[src/rtl/alu_control_sequencer.sv]
// Hardwired Moore control unit sequencing fetch and 3-register ALU execute.
// Optional SINGLE_STEP_EN adds a Step input and a PAUSE state after each instruction.
module alu_control_sequencer #(
    parameter int MEM_TIMEOUT = 15,
    parameter int COUNT_W     = 16
) (
    input  logic               Clock,
    input  logic               Reset,
    input  logic               Run,
    input  logic [31:0]        IR,
    input  logic               MemDone,
`ifdef SINGLE_STEP_EN
    input  logic               Step,
`endif
    output logic               PCout,
    output logic               ZLowout,
    output logic               MDRout,
    output logic               MARin,
    output logic               PCin,
    output logic               MDRin,
    output logic               IRin,
    output logic               Yin,
    output logic               ZLowIn,
    output logic               IncPC,
    output logic               Read,
    output logic               Gra,
    output logic               Grb,
    output logic               Grc,
    output logic               Rin,
    output logic               Rout,
    output logic [4:0]         AluOp,
    output logic               Halted,
    output logic               Fault,
    output logic [COUNT_W-1:0] InstrCount
);

    localparam logic [7:0] LP_TMO = 8'(MEM_TIMEOUT);

    typedef enum logic [3:0] {
        S_IDLE,
        S_T0,
        S_T1,
        S_T2,
        S_T3,
        S_T4,
        S_T5,
`ifdef SINGLE_STEP_EN
        S_PAUSE,
`endif
        S_HALT,
        S_FAULT
    } state_t;

    state_t             r_state;
    logic [7:0]         r_wait;
    logic [COUNT_W-1:0] r_count;
`ifdef SINGLE_STEP_EN
    logic               r_armed;
`endif

    logic [4:0] w_op;
    logic       w_alu;
    logic       w_first_t1;
    logic       w_unused;

    assign w_op       = IR[31:27];
    assign w_alu      = (w_op[4:3] == 2'b00);
    assign w_first_t1 = (r_wait == 8'd0);
    assign w_unused   = ^IR[26:0];
    assign InstrCount = r_count;

    always_ff @(posedge Clock) begin
        if (Reset) begin
            r_state <= S_IDLE;
            r_wait  <= 8'd0;
            r_count <= '0;
`ifdef SINGLE_STEP_EN
            r_armed <= 1'b1;
`endif
        end else begin
            unique case (r_state)
                S_IDLE: if (Run) r_state <= S_T0;
                S_T0: begin
                    r_state <= S_T1;
                    r_wait  <= 8'd0;
                end
                S_T1: begin
                    if (MemDone) begin
                        r_state <= S_T2;
                    end else if (r_wait + 8'd1 >= LP_TMO) begin
                        r_state <= S_FAULT;
                    end else begin
                        r_wait <= r_wait + 8'd1;
                    end
                end
                S_T2: r_state <= S_T3;
                S_T3: begin
                    if (w_alu)              r_state <= S_T4;
                    else if (&w_op)         r_state <= S_HALT;
                    else                    r_state <= S_FAULT;
                end
                S_T4: r_state <= S_T5;
                S_T5: begin
                    r_count <= r_count + 1'b1;
`ifdef SINGLE_STEP_EN
                    r_state <= Run ? S_PAUSE : S_IDLE;
`else
                    r_state <= Run ? S_T0 : S_IDLE;
`endif
                end
`ifdef SINGLE_STEP_EN
                // One instruction per Step pulse; Step must drop before re-arming
                S_PAUSE: begin
                    if (!Step) r_armed <= 1'b1;
                    if (!Run) begin
                        r_state <= S_IDLE;
                    end else if (Step && r_armed) begin
                        r_state <= S_T0;
                        r_armed <= 1'b0;
                    end
                end
`endif
                S_HALT:  r_state <= S_HALT;
                S_FAULT: r_state <= S_FAULT;
                default: r_state <= S_IDLE;
            endcase
        end
    end

    always_comb begin
        PCout   = 1'b0;
        ZLowout = 1'b0;
        MDRout  = 1'b0;
        MARin   = 1'b0;
        PCin    = 1'b0;
        MDRin   = 1'b0;
        IRin    = 1'b0;
        Yin     = 1'b0;
        ZLowIn  = 1'b0;
        IncPC   = 1'b0;
        Read    = 1'b0;
        Gra     = 1'b0;
        Grb     = 1'b0;
        Grc     = 1'b0;
        Rin     = 1'b0;
        Rout    = 1'b0;
        AluOp   = 5'd0;
        Halted  = 1'b0;
        Fault   = 1'b0;
        unique case (r_state)
            S_T0: begin
                PCout  = 1'b1;
                MARin  = 1'b1;
                IncPC  = 1'b1;
                ZLowIn = 1'b1;
            end
            S_T1: begin
                ZLowout = w_first_t1;
                PCin    = w_first_t1;
                Read    = 1'b1;
                MDRin   = 1'b1;
            end
            S_T2: begin
                MDRout = 1'b1;
                IRin   = 1'b1;
            end
            // IR is valid here; halt/illegal opcodes get no enables
            S_T3: begin
                Grb  = w_alu;
                Rout = w_alu;
                Yin  = w_alu;
            end
            S_T4: begin
                Grc    = 1'b1;
                Rout   = 1'b1;
                ZLowIn = 1'b1;
                AluOp  = w_op;
            end
            S_T5: begin
                ZLowout = 1'b1;
                Gra     = 1'b1;
                Rin     = 1'b1;
            end
            S_HALT:  Halted = 1'b1;
            S_FAULT: Fault  = 1'b1;
            default: ;
        endcase
    end

endmodule

[config.mk]
export PLATFORM = asap7
export DESIGN_NAME = alu_control_sequencer
export DESIGN_NICKNAME = d
export VERILOG_FILES = /design/src/rtl/alu_control_sequencer.sv
export SDC_FILE = /design/constraint.sdc
export NUM_CORES = 1
export LEC_CHECK = 0
export BUFFER_PORTS_ARGS = -buffer_cell BUFx2_ASAP7_75t_R
export CAP_MARGIN = 15
export CELL_PAD_IN_SITES_DETAIL_PLACEMENT = 1
export CELL_PAD_IN_SITES_GLOBAL_PLACEMENT = 2
export CORE_MARGIN = 0.5
export CORE_UTILIZATION = 31
export CORNER = BC
export DETAILED_ROUTE_END_ITERATION = 10
export PLACE_DENSITY_LB_ADDON = 0.1
export SYNTH_ARGS = -nofsm -noshare
export SYNTH_HDL_FRONTEND = slang
export SYNTH_SLANG_ARGS = --single-unit
[constraint.sdc]
# times in ps, capacitances in fF
create_clock -name Clock -period 550 [get_ports Clock]
set_input_delay 82.5 -clock Clock [delete_from_list [all_inputs] [get_ports Clock]]
set_output_delay 82.5 -clock Clock [all_outputs]
set_load 10 [all_outputs]
-- After elaboration in Yosys (flattened, before gate mapping)
Index checks and enable logic that the tools add are counted.
- bits in registers: 28
- word-level logic and storage cells: 49
- output and inout port bits: 39
- eq/ne operators: 12
- order comparisons: 1
- reduce and logical (&&, ||, !) cells: 8
- multiplexer cells: 23
- add/subtract/negate cells: 2
- operators with widths (cell ; count):
    case mux 4 bit (9 select lines) ; 1
    two-way mux 4 bit ; 5
    adder 16 x 1 -> 16 bit (second input constant) ; 1
    equality test 4 x 3 -> 1 bit (second input constant) ; 4
    two-way mux 8 bit ; 2
    case mux 8 bit (2 select lines) ; 1
    two-way mux 1 bit ; 11
    adder 8 x 1 -> 8 bit (second input constant) ; 1
    equality test 4 x 2 -> 1 bit (second input constant) ; 2
    >= comparator 8 x 4 -> 1 bit (second input constant) ; 1
    logical NOT 8 bit ; 1
    != test 2 bit (second input constant) ; 3
    two-way mux 5 bit ; 1
    AND reduction 5 bit ; 1
    equality test 4 x 1 -> 1 bit (second input constant) ; 1
    equality test 4 bit (second input constant) ; 1
    logical NOT 4 bit ; 1
    case mux 1 bit (2 select lines) ; 2
    != test 3 bit (second input constant) ; 1
    AND reduction 3 bit ; 1
    logical NOT 2 bit ; 1
    AND reduction 2 bit ; 1
    nonzero test 2 bit ; 1
    OR reduction 2 bit ; 1

-- Longest topological paths before layout
Gate-level depths: netlist (run 1).
- depth in word-level cells: 5
- gate-level depth with buffers: 7
- gate-level depth less buffers: 6

-- Worst setup path before layout (run 1)
No wires, ideal clock.
- path type: register to output
- start: register r_state[3]
- end: output ZLowout
- stages on the path, launching flop included: 8
- arrival time: 233.5 ps
- slack: 234.0 ps
- buffers on the path: 1
- path through: DFFHQNx1 BUFx3 NAND2x2 OR3x1 INVx2 AND2x2 AND5x1 OR2x2
- longest elaborated chain between the ends: 2
- elaborated cells on any way between the ends: 3
- classes of those cells: 2 x eq/ne; 1 x mux
- ends and longest elaborated chain (what ; RTL line ; text):
    from (decl) ; 54 ; state_t r_state;
    from (signal assigned) ; 108 ; r_state <= Run ? S_T0 : S_IDLE;
    equality test 4 x 3 -> 1 bit / equality test 4 x 2 -> 1 bit (equally long branches) ; 150 ; unique case (r_state)
    case mux 1 bit (2 select lines) * ; 150 ;
    to (decl) ; 16 ; output logic ZLowout,
Mark *: on every way between the ends. The rest lies on a longest branch, timed or not.

-- Worst setup path after layout (run 1)
Same ends and word-level chain as after synthesis.

==> results of run 1 <==
[sequential cells by signal, summed over array words and instances (netlist names)]
register and cells:
r_wait 8, InstrCount 16, r_state 4
[worst paths after layout]
| kind | end | start |
|---|---|---|
| setup reg to reg | InstrCount[9] | r_state[1] |
| hold reg to reg | r_wait[6] | r_wait[6] |
| setup / recovery | ZLowout | r_state[3] |
| hold / removal | r_wait[6] | r_wait[6] |
[critical path, stage by stage, from the launching register on]
cell and delay (ps):
DFFHQNx1 64, NAND2x2 20, OR3x1 30, INVx2 15, AND2x2 19, AND5x1 32
OR2x2 16, BUFx2 25
[synth_stat cells, drive strengths merged (3+ instances only)]
cell / instances / area, um^2
AND2: 16 / 1.46
AND3: 18 / 1.57
AND4: 5 / 0.510
AO21: 3 / 0.262
AO221: 4 / 0.583
AOI21: 4 / 0.467
BUF: 14 / 1.12
DFFHQN: 28 / 8.16
INV: 30 / 1.33
NAND2: 7 / 0.671
NOR2: 9 / 0.787
OA21: 5 / 0.510
OAI21: 4 / 0.467
OR2: 8 / 0.700
OR3: 13 / 1.22
OR4: 6 / 0.642
OR5: 7 / 0.816
XNOR2: 6 / 0.977
[metal layers]
metal,track usage,part of all wire,vias up
M1,-,-,728
M2,0.143,0.41,981
M3,0.132,0.48,78
M4,0.0259,0.077,20
M5,0.0161,0.032,0
M6,0,0,0
M7,0,0,-
[cell type report]
class                           count  area, um^2  share of cell area
Multi-Input combinational cell    122        12.6               0.456
Sequential cell                    28        8.16               0.296
Clock inverter                      1      0.0729             0.00264
Timing Repair Buffer               47        3.43               0.124
Clock buffer                        3       0.219             0.00792
Tap cell                           62        1.81              0.0655
Inverter                           30        1.33              0.0480
[logic make-up after synthesis]
group / after synthesis
and+or+nand+nor: 92
AOI/OAI and AO/OA: 24
DFF: 28
buffers and inverters: 44
xor gates and xnor gates: 6
[power groups by stage]
stage | sequential [mW] | clock (mW) | combinational [mW]
6_report | 0.0842 | 0.0335 | 0.0708
3_5_place_dp | 0.0872 | 0 | 0.0710
2_1_floorplan | 0.0848 | 0 | 0.0644
5_1_grt | 0.0845 | 0.0363 | 0.0732
4_1_cts | 0.0843 | 0.0349 | 0.0710
3_3_place_gp | 0.0872 | 0 | 0.0709
[metrics by stage]
stage / instance area [um^2] / power [mW]
floorplan: 23.2 / 0.149
global placement: 27.3 / 0.158
detailed placement: 27.3 / 0.158
CTS: 27.6 / 0.190
global route: 27.6 / 0.194
finish: 27.6 / 0.189
==> results.json, run 1 <==
{
  "drc": 0,
  "hold_viol": 0,
  "setup_violations": 0,
  "viasPerCell": 6.17,
  "dp.cells": 289,
  "ir_drop_v": 0.00132,
  "drt-m2-wl_um": 191,
  "yosys.area_share.simple": 0.378,
  "rows": 31,
  "min_period_ps": 347,
  "cts_hold_buf": 0,
  "cp.required_ps": 468,
  "drv_slew": 0,
  "start_util": 0.323,
  "seq_area_frac_synth": 0.352,
  "numCtsBuffers": 3,
  "ys_async_sr_fraction": 0,
  "grt_max_degree": 19,
  "pwr-share-comb": 0.376,
  "post-dp-hpwl_um": 370,
  "rr_worst_depth": 5,
  "m3_length_um": 226,
  "internal-power_mw": 0.112,
  "gp_congestion": 0.517,
  "holdCritPathClass": "flop to flop",
  "postCtsSetupBuffers": 0,
  "ant_nets": 0,
  "skew_ps": 4.17,
  "cts_tree": "built",
  "rsz0062_at_grt": "no",
  "ios": 75,
  "grt_overflow": 0,
  "area_growth_pct": 19.0,
  "max_freq_mhz": 2880,
  "pwr-share-clk": 0.178,
  "synthCells": 194,
  "worstPathArrival_ps": 265,
  "layout-drive-gt1-share": 0.403,
  "seqPwrFrac": 0.447,
  "wl_per_cell_um": 1.60,
  "synth.distinct_cells": 31,
  "max_cap_viol_count": 0,
  "ys_warn_count": 1,
  "p_per_area_mw_per_mm2": 6830,
  "post_cts_resized": 0,
  "final.setup.tns_ps": 0,
  "track_usage": 0.0655,
  "start_kind": "flop",
  "diodes": 0,
  "layout_commonest_cell": "BUFx2",
  "drt_pass1_iterations": 2,
  "fp.coreArea_um2": 71.9,
  "wl_m4_um": 36,
  "nNetsFinal": 268,
  "die_h_um": 9.65,
  "holdWs_ps": 43.5,
  "worst-setup-path-type": "flop to primary output",
  "worst_slack_ps": 203,
  "clock_latency_ps": 40,
  "vias": 1807,
  "synthAdderAreaFrac": 0,
  "fill_cells": 491,
  "end_kind": "primary output",
  "avgSynthCellArea_um2": 0.120,
  "status": "completed",
  "holdPathStages": 1,
  "synth_compound_area_frac": 0.122,
  "die_width_um": 9.65,
  "syn-num-nets": 230,
  "r2r_setup_slack_ps": 304,
  "wl_um": 469,
  "cts_max_level": 1,
  "max-slew-margin-rel": 0.701,
  "synth_comb_area_leader": "simple AND/OR/NAND/NOR gates",
  "ys_ff_latch": 28,
  "drtIter0Drc": 26,
  "fin_util": 0.384,
  "layout_common_cells": "50 x BUFx2, 29 x INVx1, 28 x DFFHQNx1, 18 x AND3x1, 15 x AND2x2",
  "clockBufferDepth": 2,
  "synth-xor-area-share": 0.0421,
  "worst_pin_slew_ps": 95.7,
  "leakage_nw": 17.4,
  "path_max_fanout": 8,
  "port_buffers": 47,
  "die_area_um2": 93.2,
  "netlist_area_um2": 23.2,
  "clk_pin_slew_ps": 37,
  "swShare": 0.406,
  "synth_ff_type": "DFFHQNx1",
  "place_ws_ps": 252,
  "grt_pass1_vias": 1793,
  "grt_pass1_wl_um": 779,
  "power.switching_mw": 0.0766,
  "clock_sinks": 28,
  "period_share": 0.632,
  "final_cells": 293,
  "root_buffer": "BUFx2"
}
Note: power is estimated with default switching activity, not from simulation.
==> run 2: changes to the inputs <==
Settings changed: ABC_AREA set to 1.
Clock period 550 ps to 320 ps, I/O delays scaled along.
==> results.json, run 2 <==
{
  "numCtsBuffers": 3,
  "min_period_ps": 283,
  "leakage_nw": 19.2,
  "seq_area_frac_synth": 0.303,
  "viasPerCell": 5.53,
  "layout_commonest_cell": "BUFx2",
  "netlist_area_um2": 26.9,
  "grt_pass1_vias": 1848,
  "clock_latency_ps": 41,
  "final.setup.tns_ps": 0,
  "ir_drop_v": 0.00308,
  "setup_violations": 0,
  "synthTopCellsByCount": "42 x INVx1, 28 x DFFHQNx1, 20 x AND3x1",
  "max-slew-margin-rel": 0.754,
  "postCtsSetupBuffers": 0,
  "root_buffer": "BUFx2",
  "synth.distinct_cells": 31,
  "diodes": 0,
  "layout_common_cells": "50 x BUFx2, 42 x INVx1, 28 x DFFHQNx1, 20 x AND3x1, 16 x NAND2x1",
  "hold_path_end": "r_state[1]",
  "syn-num-nets": 258,
  "p_per_area_mw_per_mm2": 10200,
  "port_buffers": 47,
  "clockBufferDepth": 2,
  "holdPathStages": 3,
  "nNetsFinal": 298,
  "start_kind": "flop",
  "synth_ff_type": "DFFHQNx1",
  "yosys.area_share.simple": 0.428,
  "max_cap_viol_count": 0,
  "worst-setup-path-type": "flop to primary output",
  "synth_comb_area_leader": "simple AND/OR/NAND/NOR gates",
  "layout-drive-gt1-share": 0.398,
  "synth_compound_area_frac": 0.136,
  "rr_worst_depth": 9,
  "r2r-start": "r_state[1]",
  "start_util": 0.318,
  "clock_sinks": 28,
  "period_share": 0.884,
  "ys_ff_latch": 28,
  "skew_ps": 4.15,
  "cts_max_level": 1,
  "die_width_um": 10.3,
  "worst_pin_slew_ps": 78.8,
  "cp.required_ps": 272,
  "ys_warn_count": 1,
  "end_kind": "primary output",
  "ant_nets": 0,
  "wl_per_cell_um": 1.53,
  "fin_util": 0.373,
  "ys_async_sr_fraction": 0,
  "max_freq_mhz": 3540,
  "path_max_fanout": 8,
  "cts_tree": "built",
  "synthCells": 222,
  "worst_slack_ps": 37.1,
  "holdCritPathClass": "input pin to flop",
  "grt_overflow": 0,
  "drv_slew": 0,
  "fp.coreArea_um2": 84.8,
  "grt_max_degree": 17,
  "drtIter0Drc": 27,
  "drc": 0,
  "largest_register_ffs": 16,
  "rows": 34,
  "ios": 75,
  "hp-start": "Run",
  "synth.area.top_cells": "DFFHQNx1 30%, INVx1 6.8%, AND3x1 6.5%",
  "vias": 1821,
  "drt_pass1_iterations": 2,
  "status": "completed",
  "die_area_um2": 107,
  "post_cts_resized": 0,
  "r2r-end": "r_wait[6]",
  "yosysMostFrequentCell": "INVx1",
  "area_growth_pct": 17.4,
  "gp_congestion": 0.531,
  "holdWs_ps": 25.3,
  "post-dp-hpwl_um": 404,
  "avgSynthCellArea_um2": 0.121,
  "die_h_um": 10.3,
  "hold_viol": 0,
  "power.total_mw": 0.323,
  "track_usage": 0.0612,
  "worstPathArrival_ps": 235,
  "cts_hold_buf": 0,
  "place_ws_ps": 85.4,
  "wl_um": 505,
  "synth-xor-area-share": 0.0179,
  "clk_pin_slew_ps": 37,
  "rsz0062_at_grt": "no",
  "synth_top_cell_by_area": "DFFHQNx1",
  "synth_top_area_share": 0.303,
  "synthAdderAreaFrac": 0,
  "grt_pass1_wl_um": 852,
  "r2r_setup_slack_ps": 93
}
run 2: area by class of cell:
type	count	area [um^2]
tap	68	1.98
sequential	28	8.16
timing repair buffer	47	3.43
clock buffer	3	0.219
clock inverter	1	0.0729
fill	564	53.2
inverter	45	2.07
multi-input combinational	137	15.7
run 2: worst max-delay path by stage:
stage | startpoint | to | slack (ps)
final | r_state[0] | ZLowout | 37
after detailed placement | r_state[0] | ZLowout | 85
after CTS | r_state[0] | ZLowout | 36
after global routing | r_state[0] | ZLowout | 27
after global placement | r_state[0] | ZLowout | 84
after floorplan | r_state[0] | ZLowout | 65
run 2: critical path: stages (launching register included):
cell and delay, ps:
DFFHQNx1 61, INVx3 18, NOR2x2 18, AND3x1 26
AND5x1 31, AO21x1 13, BUFx2 26
run 2: power by group:
group | internal [mW] | total [mW] | switching (mW)
Combinational | 0.0336 | 0.118 | 0.0843
Clock | 0.0150 | 0.0601 | 0.0451
Sequential | 0.137 | 0.145 | 0.00828
run 2: metrics by stage:
stage | area, um^2 | instances
6_report | 31.6 | 329
5_1_grt | 31.6 | 329
4_1_cts | 31.6 | 329
2_1_floorplan | 26.9 | 222
3_3_place_gp | 31.3 | 325
3_5_place_dp | 31.3 | 325
run 2: cell families (layout without fill, tap and decap cells):
| family | after synthesis | after routing |
|---|---|---|
| xor+xnor | 3 | 3 |
| buf+inv | 57 | 96 |
| flops | 28 | 28 |
| compound gates | 32 | 32 |
| simple gates | 102 | 102 |
run 2: metal layers:
layer | part of all wire | routed length [um] | track usage | vias to the layer above
M1 | - | - | - | 766
M2 | 0.44 | 220 | 0.144 | 958
M3 | 0.47 | 236 | 0.114 | 67
M4 | 0.053 | 27 | 0.0176 | 30
M5 | 0.042 | 21 | 0.0230 | 0
M6 | 0 | 0 | 0 | 0
M7 | 0 | 0 | 0 | -
